The PDK used here is ASAP7 with modified .lib files: the timing, capacitance and power values were changed, while the .lef, .gds and wire RC files are unchanged. All results below are for the modified .lib, and differ from what the original PDK gives.

<file path="src/rtl/request_encoder16to4.sv">
// Sequential 16-to-4 request encoder: sticky pending register, one grant at a
// time with a Valid/Ack handshake, rotating or fixed priority.
module request_encoder16to4 #(
    parameter bit ROUND_ROBIN = 1'b1
) (
    input  logic        Clock,
    input  logic        Resetn,
    input  logic        En,
    input  logic [15:0] w,
    input  logic        Ack,
    output logic [3:0]  y,
    output logic        Valid,
    output logic        Multi
);

    typedef enum logic {
        IDLE  = 1'b0,
        GRANT = 1'b1
    } state_t;

    state_t      state_q, state_d;
    logic [15:0] pend_q, pend_d;
    logic [3:0]  y_q, y_d;
    logic [3:0]  ptr_q, ptr_d;
    logic        multi_q, multi_d;

    logic [15:0] req;
    logic [15:0] rest;
    logic [3:0]  base;
    logic [3:0]  idx;
    logic [3:0]  sel;
    logic        found;
    logic        take;

    // Selection sees the pointer already advanced past an acked grant, so a
    // back-to-back grant rotates correctly in the same cycle.
    always_comb begin
        req   = pend_q | (En ? w : 16'h0000);
        take  = (state_q == IDLE) || Ack;
        ptr_d = ptr_q;
        if (state_q == GRANT && Ack)
            ptr_d = y_q + 4'd1;
        base  = ROUND_ROBIN ? ptr_d : 4'd0;
        sel   = base;
        idx   = base;
        found = 1'b0;
        for (int i = 0; i < 16; i++) begin
            idx = base + 4'(i);
            if (!found && req[idx]) begin
                sel   = idx;
                found = 1'b1;
            end
        end
        rest = req & ~(16'd1 << sel);
    end

    always_comb begin
        state_d = state_q;
        pend_d  = req;
        y_d     = y_q;
        multi_d = multi_q;
        case (state_q)
            IDLE, GRANT: begin
                if (take) begin
                    if (found) begin
                        state_d = GRANT;
                        y_d     = sel;
                        pend_d  = rest;
                        multi_d = |rest;
                    end else begin
                        state_d = IDLE;
                        pend_d  = 16'h0000;
                        multi_d = 1'b0;
                    end
                end
            end
            default: state_d = IDLE;
        endcase
    end

    always_ff @(posedge Clock or negedge Resetn) begin
        if (!Resetn) begin
            state_q <= IDLE;
            pend_q  <= 16'h0000;
            y_q     <= 4'd0;
            ptr_q   <= 4'd0;
            multi_q <= 1'b0;
        end else begin
            state_q <= state_d;
            pend_q  <= pend_d;
            y_q     <= y_d;
            ptr_q   <= ptr_d;
            multi_q <= multi_d;
        end
    end

    assign y     = y_q;
    assign Valid = (state_q == GRANT);
    assign Multi = multi_q;

endmodule

</file>
<file path="config.mk">
export PLATFORM = asap7
export DESIGN_NAME = request_encoder16to4
export DESIGN_NICKNAME = d
export VERILOG_FILES = /design/src/rtl/request_encoder16to4.sv
export SDC_FILE = /design/constraint.sdc
export NUM_CORES = 1
export LEC_CHECK = 0
export ABC_AREA = 1
export BC_NLDM_LIB_FILES = /design/modified/asap7sc7p5t_AO_RVT_FF_nldm_211120.lib /design/modified/asap7sc7p5t_INVBUF_RVT_FF_nldm_220122.lib /design/modified/asap7sc7p5t_OA_RVT_FF_nldm_211120.lib /design/modified/asap7sc7p5t_SIMPLE_RVT_FF_nldm_211120.lib /design/modified/asap7sc7p5t_SEQ_RVT_FF_nldm_220123.lib
export BUFFER_PORTS_ARGS = -buffer_cell BUFx4_ASAP7_75t_R
export CORE_UTILIZATION = 55
export CORNER = BC
export DETAILED_ROUTE_END_ITERATION = 8
export HOLD_SLACK_MARGIN = 3.0
export PLACE_DENSITY = 0.8
export SYNTH_ARGS = -nofsm -noshare
export SYNTH_HDL_FRONTEND = slang
export SYNTH_SLANG_ARGS = --single-unit
</file>
<file path="constraint.sdc">
# times in ps, capacitances in fF
create_clock -name Clock -period 590 [get_ports Clock]
set_input_delay 177 -clock Clock [delete_from_list [all_inputs] [get_ports Clock]]
set_output_delay 177 -clock Clock [all_outputs]
set_load 5 [all_outputs]
</file>
<file path="asap7_excerpts/config.mk">
# Excerpt of asap7/config.mk
# The design's config.mk overrides what is set with ?=.
export DONT_USE_CELLS          = *x1p*_ASAP7* *xp*_ASAP7*
export DONT_USE_CELLS          += SDF* ICG*
export PLACE_DENSITY ?= 0.60
export MIN_ROUTING_LAYER       ?= M2
export MIN_CLK_ROUTING_LAYER   ?= M4
export MAX_ROUTING_LAYER       ?= M7
</file>
<file path="asap7_excerpts/tech.lef">
# Excerpt of asap7/lef/asap7_tech_1x_201209.lef
LAYER M1
  TYPE ROUTING ;
  DIRECTION VERTICAL ;
  PITCH 0.036 ;
  WIDTH 0.018 ;
END M1
LAYER M2
  TYPE ROUTING ;
  DIRECTION HORIZONTAL ;
  WIDTH 0.018 ;
  PITCH 0.045 0.036 ;
END M2
LAYER M3
  TYPE ROUTING ;
  DIRECTION VERTICAL ;
  PITCH 0.036 ;
  WIDTH 0.018 ;
END M3
LAYER M4
  TYPE ROUTING ;
  DIRECTION HORIZONTAL ;
  PITCH 0.048 ;
  WIDTH 0.024 ;
END M4
LAYER M5
  TYPE ROUTING ;
  DIRECTION VERTICAL ;
  PITCH 0.048 ;
  WIDTH 0.024 ;
END M5
LAYER M6
  TYPE ROUTING ;
  DIRECTION HORIZONTAL ;
  PITCH 0.064 ;
  WIDTH 0.032 ;
END M6
LAYER M7
  TYPE ROUTING ;
  DIRECTION VERTICAL ;
  PITCH 0.064 ;
  WIDTH 0.032 ;
  TYPE ROUTING ;
  DIRECTION VERTICAL ;
END M7
# Excerpt of asap7/lef/asap7sc7p5t_28_R_1x_220121a.lef
SITE asap7sc7p5t
  CLASS CORE ;
  SIZE 0.054 BY 0.270 ;
END asap7sc7p5t
</file>
<file path="asap7_excerpts/setRC.tcl">
# Excerpt of asap7/setRC.tcl
# kohm/um and fF/um, for estimates until the routed wires are extracted.
set_layer_rc -layer M2 -resistance 4.62311E-02 -capacitance 1.84542E-01
set_layer_rc -layer M3 -resistance 3.63251E-02 -capacitance 1.53955E-01
set_layer_rc -layer M4 -resistance 2.03083E-02 -capacitance 1.89434E-01
set_layer_rc -layer M5 -resistance 1.93005E-02 -capacitance 1.71593E-01
set_layer_rc -layer M6 -resistance 1.18619E-02 -capacitance 1.76146E-01
set_layer_rc -layer M7 -resistance 1.25311E-02 -capacitance 1.47030E-01
set_wire_rc -signal -resistance 3.23151E-02 -capacitance 1.73323E-01
set_wire_rc -clock -resistance 5.13971E-02 -capacitance 1.44549E-01
</file>
<file path="asap7_excerpts/modified/cells.lib">
/* modified .lib: these are not the original PDK's values */
/* Excerpt of the modified library that the flow read. It holds, for a selection of cell families,
   the type with the most instances after synthesis (run 1). It also covers part of the worst setup
   path after synthesis (run 1). Delay tables are given for some arcs of that path, cut to the rows
   and columns near its slews and loads. Further tables are examples, with their first few index
   points only. All files have the units and conditions of the first. Other cells, attributes and
   tables are omitted. */
/* /design/modified/asap7sc7p5t_AO_RVT_FF_nldm_211120.lib (modified) */
library (asap7sc7p5t_AO_RVT_FF_nldm_211120) {
  delay_model : table_lookup;
  capacitive_load_unit (1,ff);
  leakage_power_unit : "1pW";
  time_unit : "1ps";
  voltage_unit : "1V";
  nom_voltage : 0.77;
  lu_table_template (delay_template_7x7_x1) {
    variable_1 : input_net_transition;
    variable_2 : total_output_net_capacitance;
  }
  power_lut_template (power_template_7x7_x1) {
    variable_1 : input_transition_time;
    variable_2 : total_output_net_capacitance;
  }
  cell (AOI21x1_ASAP7_75t_R) {
    area : 0.11664;
    leakage_power () {
      value : 51.7073;
    }
    pin (Y) {
      direction : output;
      function : "(!A1 * !B) + (!A2 * !B)";
      max_capacitance : 23.04;
      timing () {
        related_pin : "A1";
        timing_sense : negative_unate;
        timing_type : combinational;
        cell_fall (delay_template_7x7_x1) {
          index_1 ("5, 10");
          index_2 ("2.88, 5.76");
          values ( \
            "5.68001, 8.73573", \
            "6.45307, 9.53258" \
          );
        }
      }
      internal_power () {
        related_pin : "B";
        when : "(!A1 * !A2)";
        rise_power (power_template_7x7_x1) {
          index_1 ("5, 10, 20");
          index_2 ("0.36, 0.72, 1.44");
          values ( \
            "0.217616, 0.22082, 0.22415", \
            "0.213954, 0.215731, 0.218867", \
            "0.216798, 0.217434, 0.218575" \
          );
        }
      }
    }
    pin (A1) {
      direction : input;
      capacitance : 1.1778;
    }
    pin (A2) {
      direction : input;
      capacitance : 1.03528;
    }
    pin (B) {
      direction : input;
      capacitance : 1.17954;
    }
  }
}
/* /design/modified/asap7sc7p5t_INVBUF_RVT_FF_nldm_220122.lib (modified) */
library (asap7sc7p5t_INVBUF_RVT_FF_nldm_211120) {
  lu_table_template (delay_template_7x7_x1) {
    variable_1 : input_net_transition;
    variable_2 : total_output_net_capacitance;
  }
  power_lut_template (power_template_7x7_x1) {
    variable_1 : input_transition_time;
    variable_2 : total_output_net_capacitance;
  }
  cell (BUFx3_ASAP7_75t_R) {
    area : 0.08748;
    leakage_power () {
      value : 75.6697;
    }
    pin (Y) {
      direction : output;
      function : "A";
      max_capacitance : 92.16;
    }
    pin (A) {
      direction : input;
      capacitance : 0.610291;
    }
  }
  cell (BUFx6f_ASAP7_75t_R) {
    area : 0.1458;
    pin (Y) {
      direction : output;
      function : "A";
      max_capacitance : 184.32;
      timing () {
        related_pin : "A";
        timing_sense : positive_unate;
        timing_type : combinational;
        cell_fall (delay_template_7x7_x1) {
          index_1 ("10, 20, 40");
          index_2 ("2.88, 5.76, 11.52, 23.04");
          values ( \
            "7.88541, 8.84062, 10.4695, 13.3323", \
            "9.69995, 10.67, 12.2691, 15.1302", \
            "12.3043, 13.3281, 15.0013, 17.9242" \
          );
        }
      }
    }
    pin (A) {
      direction : input;
      capacitance : 1.17318;
    }
  }
  cell (INVx1_ASAP7_75t_R) {
    area : 0.04374;
    leakage_power () {
      value : 18.9174;
    }
    pin (Y) {
      direction : output;
      function : "!A";
      max_capacitance : 46.08;
      timing () {
        related_pin : "A";
        timing_sense : negative_unate;
        timing_type : combinational;
        cell_fall (delay_template_7x7_x1) {
          index_1 ("5, 10");
          index_2 ("0.72, 1.44, 2.88");
          values ( \
            "2.91001, 3.95485, 6.0322", \
            "3.66447, 4.92076, 7.04921" \
          );
        }
      }
      internal_power () {
        related_pin : "A";
        rise_power (power_template_7x7_x1) {
          index_1 ("5, 10, 20");
          index_2 ("0.72, 1.44, 2.88");
          values ( \
            "0.143625, 0.14792, 0.151445", \
            "0.138286, 0.140871, 0.143488", \
            "0.140151, 0.141161, 0.142004" \
          );
        }
      }
    }
    pin (A) {
      direction : input;
      capacitance : 0.69739;
    }
  }
}
/* /design/modified/asap7sc7p5t_OA_RVT_FF_nldm_211120.lib (modified) */
library (asap7sc7p5t_OA_RVT_FF_nldm_211120) {
  lu_table_template (delay_template_7x7_x1) {
    variable_1 : input_net_transition;
    variable_2 : total_output_net_capacitance;
  }
  cell (OA21x2_ASAP7_75t_R) {
    area : 0.10206;
    leakage_power () {
      value : 92.3465;
    }
    pin (Y) {
      direction : output;
      function : "(A1 * B) + (A2 * B)";
      max_capacitance : 92.16;
      timing () {
        related_pin : "A1";
        timing_sense : positive_unate;
        timing_type : combinational;
        cell_rise (delay_template_7x7_x1) {
          index_1 ("5, 10");
          index_2 ("1.44, 2.88, 5.76");
          values ( \
            "14.5177, 16.8666, 20.8902", \
            "15.8742, 18.2237, 22.2441" \
          );
        }
      }
    }
    pin (A1) {
      direction : input;
      capacitance : 0.599806;
    }
    pin (A2) {
      direction : input;
      capacitance : 0.629035;
    }
    pin (B) {
      direction : input;
      capacitance : 0.617231;
    }
  }
}
/* /design/modified/asap7sc7p5t_SIMPLE_RVT_FF_nldm_211120.lib (modified) */
library (asap7sc7p5t_SIMPLE_RVT_FF_nldm_250407) {
  lu_table_template (delay_template_7x7) {
    variable_1 : input_net_transition;
    variable_2 : total_output_net_capacitance;
  }
  cell (AND3x1_ASAP7_75t_R) {
    area : 0.08748;
    cell_leakage_power : 47.7169;
    leakage_power () {
      value : 47.7169;
    }
    pin (Y) {
      direction : output;
      function : "(A * B * C)";
      max_capacitance : 46.08;
    }
    pin (A) {
      direction : input;
      capacitance : 0.601056;
    }
    pin (B) {
      direction : input;
      capacitance : 0.563451;
    }
    pin (C) {
      direction : input;
      capacitance : 0.593784;
    }
  }
  cell (AND4x1_ASAP7_75t_R) {
    area : 0.10206;
    pin (Y) {
      direction : output;
      function : "(A * B * C * D)";
      max_capacitance : 46.08;
      timing () {
        related_pin : "A";
        timing_sense : positive_unate;
        timing_type : combinational;
        cell_rise (delay_template_7x7) {
          index_1 ("5, 10, 20");
          index_2 ("0.72, 1.44, 2.88");
          values ( \
            "10.6592, 12.275, 14.9873", \
            "11.3075, 12.9225, 15.628", \
            "12.7585, 14.3662, 17.0636" \
          );
        }
      }
    }
    pin (A) {
      direction : input;
      capacitance : 0.604983;
    }
    pin (B) {
      direction : input;
      capacitance : 0.56475;
    }
    pin (C) {
      direction : input;
      capacitance : 0.563142;
    }
    pin (D) {
      direction : input;
      capacitance : 0.579652;
    }
  }
  cell (NAND2x1_ASAP7_75t_R) {
    area : 0.08748;
    cell_leakage_power : 44.5439;
    leakage_power () {
      value : 44.5439;
    }
    pin (Y) {
      direction : output;
      function : "(!A) + (!B)";
      max_capacitance : 46.08;
      timing () {
        related_pin : "A";
        timing_sense : negative_unate;
        timing_type : combinational;
        cell_rise (delay_template_7x7) {
          index_1 ("5, 10, 20");
          index_2 ("1.44, 2.88");
          values ( \
            "8.87905, 12.4209", \
            "10.3815, 13.9474", \
            "13.3687, 17.0752" \
          );
        }
      }
    }
    pin (A) {
      direction : input;
      capacitance : 1.1653;
    }
    pin (B) {
      direction : input;
      capacitance : 1.16699;
    }
  }
  cell (NOR2x1_ASAP7_75t_R) {
    area : 0.08748;
    cell_leakage_power : 27.5237;
    leakage_power () {
      value : 27.5237;
    }
    pin (Y) {
      direction : output;
      function : "(!A * !B)";
      max_capacitance : 46.08;
      timing () {
        related_pin : "A";
        timing_sense : negative_unate;
        timing_type : combinational;
        cell_rise (delay_template_7x7) {
          index_1 ("5, 10, 20");
          index_2 ("0.72, 1.44");
          values ( \
            "6.38392, 8.16131", \
            "7.53061, 9.36473", \
            "9.00791, 11.1947" \
          );
        }
      }
    }
    pin (A) {
      direction : input;
      capacitance : 0.860658;
    }
    pin (B) {
      direction : input;
      capacitance : 0.87231;
    }
  }
  cell (OR2x2_ASAP7_75t_R) {
    area : 0.08748;
    cell_leakage_power : 86.5072;
    leakage_power () {
      value : 86.5072;
    }
    pin (Y) {
      direction : output;
      function : "(A) + (B)";
      max_capacitance : 92.16;
    }
    pin (A) {
      direction : input;
      capacitance : 0.643013;
    }
    pin (B) {
      direction : input;
      capacitance : 0.640687;
    }
  }
  cell (OR3x1_ASAP7_75t_R) {
    area : 0.08748;
    pin (Y) {
      direction : output;
      function : "(A) + (B) + (C)";
      max_capacitance : 46.08;
      timing () {
        related_pin : "A";
        timing_sense : positive_unate;
        timing_type : combinational;
        cell_fall (delay_template_7x7) {
          index_1 ("5, 10, 20");
          index_2 ("0.72, 1.44, 2.88, 5.76, 11.52");
          values ( \
            "9.35953, 10.693, 12.9046, 16.7454, 23.8548", \
            "9.99991, 11.3284, 13.5434, 17.3864, 24.4971", \
            "11.4811, 12.8085, 15.0236, 18.8681, 25.9803" \
          );
        }
      }
    }
    pin (A) {
      direction : input;
      capacitance : 0.732138;
    }
    pin (B) {
      direction : input;
      capacitance : 0.686769;
    }
    pin (C) {
      direction : input;
      capacitance : 0.72382;
    }
  }
  cell (TIEHIx1_ASAP7_75t_R) {
    area : 0.04374;
    cell_leakage_power : 0.328641;
    leakage_power () {
      value : 0.328641;
    }
    pin (H) {
      direction : output;
      function : "1";
    }
  }
  cell (XOR2x2_ASAP7_75t_R) {
    area : 0.16038;
    cell_leakage_power : 119.867;
    leakage_power () {
      value : 119.867;
    }
    pin (Y) {
      direction : output;
      function : "(A * !B) + (!A * B)";
      max_capacitance : 92.16;
      timing () {
        related_pin : "A";
        timing_sense : non_unate;
        timing_type : combinational;
        cell_rise (delay_template_7x7) {
          index_1 ("10, 20");
          index_2 ("2.88, 5.76");
          values ( \
            "17.6594, 20.5206", \
            "19.3203, 22.1833" \
          );
        }
      }
    }
    pin (A) {
      direction : input;
      capacitance : 0.955993;
    }
    pin (B) {
      direction : input;
      capacitance : 1.03847;
    }
  }
}
/* /design/modified/asap7sc7p5t_SEQ_RVT_FF_nldm_220123.lib (modified) */
library (asap7sc7p5t_SEQ_RVT_FF_nldm_220123) {
  lu_table_template (delay_template_7x7) {
    variable_1 : input_net_transition;
    variable_2 : total_output_net_capacitance;
  }
  power_lut_template (passive_power_template_7x1) {
    variable_1 : input_transition_time;
  }
  cell (DFFASRHQNx1_ASAP7_75t_R) {
    area : 0.37908;
    leakage_power () {
      value : 116.309;
    }
    pin (QN) {
      direction : output;
      function : "IQN";
      max_capacitance : 46.08;
      timing () {
        related_pin : "CLK";
        timing_sense : non_unate;
        timing_type : rising_edge;
        cell_rise (delay_template_7x7) {
          index_1 ("5, 10, 20");
          index_2 ("0.72, 1.44, 2.88");
          values ( \
            "28.4468, 31.1664, 35.6552", \
            "29.6134, 32.3408, 36.8317", \
            "31.6984, 34.4261, 38.9166" \
          );
        }
      }
    }
    pin (CLK) {
      direction : input;
      capacitance : 0.548436;
      internal_power () {
        when : "(!D * !RESETN * !SETN * !QN)";
        rise_power (passive_power_template_7x1) {
          index_1 ("5, 10, 20");
          values ( \
            "0.27429, 0.270321, 0.266477" \
          );
        }
      }
    }
    pin (D) {
      direction : input;
      capacitance : 0.679538;
    }
    pin (RESETN) {
      direction : input;
      capacitance : 0.875171;
    }
    pin (SETN) {
      direction : input;
      capacitance : 1.26926;
    }
    ff (IQN,IQNN) {
      clear : "!SETN";
      clocked_on : "CLK";
      next_state : "!D";
      preset : "!RESETN";
    }
  }
}
</file>
The following results are with the modified .lib, not the original.
# == Cells and area after synthesis (run 1), for the excerpt's cell types ==
# synth_cell_usage
cell,count,area_um2
AOI21x1,124,14.463
INVx1,98,4.287
AND3x1,30,2.624
DFFASRHQNx1,26,9.856
NOR2x1,22,1.925
XOR2x2,18,2.887
OR2x2,18,1.575
NAND2x1,14,1.225
OR3x1,14,1.225
OA21x2,12,1.225
AND4x1,7,0.714
BUFx3,6,0.525
BUFx6f,4,0.583
TIEHIx1,1,0.044
other types (20),136,14.813
all cells,530,57.970

# == Cell delays on the worst setup path before layout (run 1) ==
# OpenSTA, ideal clock, no wires.
# synth_launch
kind,in2reg
input_arrival_ps,177.0
# synth_arcs
cell,arc,edges,input_slew_ps,load_fF,arc_delay_ps
BUFx6f,A->Y,rise->rise,0.0,9.48,7.8
INVx1,A->Y,rise->fall,7.6,1.97,5.2
OR3x1,A->Y,fall->fall,7.2,6.35,17.7
BUFx6f,A->Y,fall->fall,18.4,9.92,11.5
AOI21x1,A2->Y,fall->rise,7.1,1.18,4.9
AOI21x1,B->Y,rise->fall,6.8,2.26,4.6
NAND2x1,A->Y,fall->rise,7.8,2.07,11.3
AOI21x1,A2->Y,rise->fall,16.0,2.38,6.1
OR3x1,A->Y,fall->fall,8.6,1.98,12.0
AOI21x1,A2->Y,fall->rise,7.6,5.13,10.3
AND4x2,A->Y,rise->rise,18.5,4.91,19.2
AND4x2,A->Y,rise->rise,12.7,4.69,18.1
(+2 left out),n/a,n/a,n/a,n/a,n/a
AND4x1,A->Y,rise->rise,6.2,0.61,10.6
BUFx3,A->Y,rise->rise,5.4,6.53,10.0
AND2x4,A->Y,rise->rise,9.5,2.89,8.4
AOI21x1,A1->Y,rise->fall,4.7,3.68,6.5
XOR2x2,A->Y,fall->rise,11.5,5.08,20.1
AOI21x1,B->Y,rise->fall,12.5,3.37,6.6
AND2x2,A->Y,fall->fall,10.5,1.04,9.0
AOI21x1,A2->Y,fall->rise,3.6,1.88,5.4
AOI21x1,B->Y,rise->fall,9.3,0.51,3.1
AND2x2,A->Y,fall->fall,4.7,1.02,7.8
AND2x4,A->Y,fall->fall,3.5,1.18,7.0
AOI21x1,A1->Y,fall->rise,2.8,0.68,3.4
# synth_path_end
arrival_time_ps,424.8
t_required_ps,578.8
slack_ps,154.0

The following results are with the modified .lib, not the original.
==> results of run 1 <==
## per-layer routing
layer | vias up | share of wire [%]
M6 | 0 | 0
M2 | 2442 | 39
M4 | 19 | 9.3
M3 | 239 | 50
M7 | - | 0
M5 | 0 | 1.4
M1 | 1815 | -
## kinds of logic after synthesis
family / Yosys count / synth area share [%]
xor+xnor: 21 / 5.860
other cells: 1 / 0.07545
buf+inv: 122 / 11.24
flops: 26 / 17.00
simple gates: 149 / 23.64
compound gates: 211 / 42.18
## flip-flops by register name, summed over array words and instances (netlist names)
signal / count
Multi: 1
Valid: 1
pend_q: 16
ptr_q: 4
y: 4
## worst max-delay path, stage by stage
cell,delay (ps)
BUFx4,13
AND2x4,10
AOI21x1,23
XOR2x2,30
OR2x2,10
AOI21x1,5
OR3x1,13
AOI21x1,11
AND4x2,20
AND4x2,19
AND4x1,24
AND4x1,25
AND3x4,14
AOI21x1,4
AOI21x1,19
INVx1,19
OR4x1,17
AOI21x1,5
AND2x2,8
AND2x2,8
AOI21x1,3
## cell usage in the layout (no fill, tap or decap), drive strengths merged
cell type | Yosys | final
NOR2 | 22 | 22
OA21 | 12 | 12
AOI22 | 5 | 5
INV | 103 | 103
AO31 | 4 | 4
AND3 | 31 | 31
XNOR2 | 2 | 2
OAI21 | 11 | 11
XOR2 | 19 | 19
OR2 | 18 | 18
OR4 | 7 | 7
OR3 | 14 | 14
DFFASRHQN | 26 | 26
BUF | 19 | 29
AO211 | 2 | 2
NAND2 | 15 | 15
TIEHI | 1 | 26
AOI211 | 8 | 8
AOI21 | 124 | 124
AND4 | 9 | 9
AND2 | 33 | 33
AO21 | 45 | 45
## area by class of cell
type / instances / area [sq um]
clock buffer: 4 / 0.3645
fill: 587 / 39.72
inverter: 103 / 4.622
multi-input combinational: 381 / 41.55
sequential: 26 / 9.856
tap: 74 / 2.158
tie: 26 / 1.137
timing repair buffer: 25 / 2.552
## stage by stage
step           util [%]  instances  hold slack, ps  area (sq um)
2_1_floorplan         -        555           29.53         59.06
3_3_place_gp      60.69        635           31.65         61.88
3_5_place_dp      60.69        635           31.24         61.88
4_1_cts           61.05        639           31.17         62.24
5_1_grt           61.05        639           32.79         62.24
6_report          61.05        639           31.44         62.24
## path summary, 6_finish.rpt
path	from	endpoint	slack, ps	depth (start not counted)
worst max-delay path	Ack	Multi	119	21
worst min-delay path	pend_q[14]	pend_q[14]	31	3
worst max register to register	y[0]	Multi	226	20
worst min register to register	pend_q[14]	pend_q[14]	31	3
max in group asynchronous	Resetn	ptr_q[3]	424	1
min in group asynchronous	Resetn	pend_q[3]	152	1
==> flow_summary_export.csv, run 1 <==
group,metric,value,unit
run_status,status,"complete, no violations",
synth,netlist_instances,530,
sta,slew_viol_final,0,
grt,grt_pass1_vias,4151,
drt,firstDrtPassIters,3,
drt,drt-m2-wl,448,microns
synth,synth_area_per_cell,0.1094,sq um
grt,use_m3,20.09,%
synth,synth_top_area_share,24.95,%
placement,portBuffers,25,
sta,rsz0062_at_grt,"no",
floorplanning,pin_count,26,
floorplanning,die_area,150.5,sq um
grt,grt_max_degree,27,
job,maxCapViolations,0,
clocking,clock_sinks,26,
layout,syn_to_final_growth,7.369,%
worst_setup_path,crit_arrival,491,ps
floorplanning,die_x,12.27,microns
placement,hpwl,974,microns
synth,ys_ff_latch,26,
drt,routed_wl,1157,microns
grt,m2_usage,23.92,%
sta,fin_setup_tns,0,ps
sta,skew,3.264,ps
floorplanning,die-height,12.27,microns
clocking,clk_pin_slew,21,ps
synth,synth_top_cells_by_count,"AOI21x1, INVx1, AO21x1",
floorplanning,rows,37,
worst_hold_path,hp-class,"reg2reg",
layout,diodes,0,
clocking,insertion_delay,23,ps
layout,drive_gt1_share,22.48,%
placement,dp_slack,102.1,ps
sta,report.final.setup_viol,0,
worst_setup_path,required,610,ps
drt,drtIter0Drc,74,
clocking,cts_root_buffer,"BUFx2",
floorplanning,core_area,102.0,sq um
drt,wl_per_cell,1.811,microns
drt,ant_nets,0,
synth,ys.flop_type,"DFFASRHQNx1",
synth,netlist_area,57.97,sq um
layout,fin_nets,586,
grt,grt_most_used_layer,"M2",
grt,grt_usage,9.687,%
synth,synth_top_area_cell,"AOI21x1",
sta,period_share,79.91,%
clocking,cts_setup_buffers,0,
drt,drc,0,
synth,yosysMostFrequentCell,"AOI21x1",
drt,m3_wirelength,584,microns
drt,wl_m4,108,microns
grt,grt_pass1_wl,1944,microns
sta,tightest_slew,76.73,ps
synth,synth.distinct_cells,34,
sta,worst_slack,118.6,ps
worst_setup_path,setup.worst_path.class,"in2reg",
clocking,htreeDepth,1,
drt,vias,4515,
placement,place_congestion,0.6096,
drt,vias_per_cell,7.066,
sta,min_period,471.5,ps
synth,synthArstFlopShare,100.0,%
synth,synth_area_leaders,"AOI21x1, DFFASRHQNx1, INVx1",
worst_setup_path,critPathMaxFanout,15,
sta,fmax,2121,MHz
clocking,tritoncts,"built",
floorplanning,start_util,56.86,%
clocking,clockBufferDepth,2,
grt,gr-usage-m4,1.755,%
clocking,cts_resized,0,
synth,ys_warn_count,1,
clocking,postCtsHoldBufs,0,
worst_setup_path,worstSetupStartpointType,"input port",
clocking,cts_buffers,3,
sta,slew_headroom,76.02,%
grt,grt-ovfl-total,0,
sta,hold_violations,0,
synth,ys_seq_area_share,17.00,%
worst_setup_path,end_kind,"flop",
Power of run 1 is not shown: default switching activity piles up to over one toggle a cycle in this logic, so the estimate is an artifact.
==> run 2: changes to the inputs <==
Clock period 590 ps to 470 ps, I/O delays scaled along.
The following results are with the modified .lib, not the original.
==> flow_summary_export.csv, run 2 (synthesized netlist as in run 1, its figures left out) <==
group,metric,value,unit
run_status,status,"complete, no violations",
layout,diodes,0,
layout,final_common_cell,"AOI21x1",
grt,grt_pass1_wl,2021,microns
grt,grt-ovfl-total,0,
worst_setup_path,crit_path_top_delay_cell,"AND4x1",
grt,grt_pass1_vias,4256,
drt,topRoutingLayerUsed,"M5",
layout,final_cell_mix,"AOI21x1, INVx1, AO21x1",
floorplanning,die-height,12.27,microns
layout,largest_reg_flops,16,
drt,drt-m2-wl,439,microns
drt,firstDrtPassIters,4,
drt,ant_nets,0,
sta,rsz0062_at_grt,"no",
clocking,tritoncts,"built",
drt,vias_per_cell,7.271,
clocking,cts_setup_buffers,0,
worst_setup_path,critPathMaxFanout,13,
clocking,clk_pin_slew,22,ps
sta,hold_violations,0,
worst_setup_path,required,491,ps
drt,routed_wl,1221,microns
floorplanning,start_util,56.86,%
drt,wl_m4,142,microns
clocking,htreeDepth,1,
floorplanning,pin_count,26,
clocking,cts_buffers,3,
grt,grt_max_degree,27,
clocking,insertion_delay,23,ps
job,maxCapViolations,0,
sta,min_period,426.9,ps
clocking,clock_sinks,26,
sta,slew_viol_final,0,
layout,syn_to_final_growth,8.526,%
clocking,clockBufferDepth,2,
sta,slew_headroom,77.74,%
worst_setup_path,path_common_cell,"AOI21x1",
placement,place_congestion,0.5971,
worst_setup_path,crit_family,"simple AND/OR/NAND/NOR gates",
grt,grt_usage,10.07,%
sta,fmax,2342,MHz
clocking,cts_root_buffer,"BUFx2",
drt,drc,0,
clocking,postCtsHoldBufs,0,
worst_hold_path,hold_start,"pend_q[14]",
floorplanning,die_area,150.5,sq um
sta,skew,2.833,ps
floorplanning,die_x,12.27,microns
worst_setup_path,cpPeakStageDelay,25,ps
floorplanning,core_area,102.0,sq um
worst_setup_path,worstSetupStartpointType,"input port",
worst_setup_path,r2r_start,"Valid",
worst_setup_path,worstPathCellList,"BUFx4 -> AND2x4 -> AO21x2 -> XOR2x2 -> NAND2x1 -> AOI21x1 -> OR3x1 -> AOI21x1 -> AND4x2 -> AND4x2 -> AND4x1 -> AND4x1 -> AND3x4 -> AOI21x1 -> AOI21x1 -> INVx1 -> OR4x1 -> AOI21x1 -> AND2x2 -> AND2x2 -> AOI21x1",
placement,portBuffers,25,
floorplanning,rows,37,
placement,hpwl,1033,microns
drt,vias,4697,
sta,tightest_slew,71.22,ps
worst_setup_path,setup.worst_path.class,"in2reg",
sta,fin_setup_tns,0,ps
sta,report.final.setup_viol,0,
worst_setup_path,cp.buffers_inverters,2,
sta,period_share,90.83,%
worst_setup_path,crit_start,"Ack",
worst_setup_path,end_kind,"flop",
clocking,cts_resized,0,
drt,m3_wirelength,621,microns
layout,drive_gt1_share,23.43,%
layout,fin_nets,593,
drt,drtIter0Drc,88,
layout,top_register,"pend_q",
drt,wl_per_cell,1.890,microns
worst_setup_path,crit_arrival,448,ps
worst_hold_path,hp-class,"reg2reg",
-- run 2: routing by layer --
layer,vias to the layer above,GRT usage (%)
M1,1829,-
M2,2531,25.03
M3,316,21.00
M4,21,1.489
M5,0,1.072
M6,0,0
M7,-,0
-- run 2: worst paths after layout --
path	cells past startpoint	endpoint	slack (ps)
worst max-delay path	21	Multi	43
worst min-delay path	3	pend_q[14]	31
worst max register to register	21	Multi	120
worst min register to register	3	pend_q[14]	31
max in group asynchronous	1	ptr_q[3]	339
min in group asynchronous	1	pend_q[6]	116
-- run 2: worst min-delay path: cells and delay by family (launching register included) --
kind | cells | cell delay (ps)
buffers and inverters | 1 | 4
flip-flops | 1 | 31
AO/OA/AOI/OAI | 2 | 8
-- run 2: cell type report --
cell class                      count  area [sq um]
Multi-Input combinational cell    381         41.55
Fill cell                         555         39.05
Sequential cell                    26         9.856
Inverter                          103         4.622
Timing Repair Buffer               32         3.222
Tap cell                           74         2.158
Tie cell                           26         1.137
Clock buffer                        4        0.3645
-- run 2: stage by stage --
stage / worst slack, ps / instances / cell area, sq um / utilization, % / hold WS, ps
final: 43.08 / 646 / 62.91 / 61.70 / 31.43
after floorplan: 70.03 / 555 / 59.06 / - / 29.53
after detailed placement: 25.31 / 642 / 62.55 / 61.35 / 31.48
after CTS: 48.76 / 646 / 62.91 / 61.70 / 31.53
after global placement: 28.88 / 642 / 62.55 / 61.35 / 31.01
after global routing: 35.44 / 646 / 62.91 / 61.70 / 33.82
Power of run 2 is left out for the same reason.
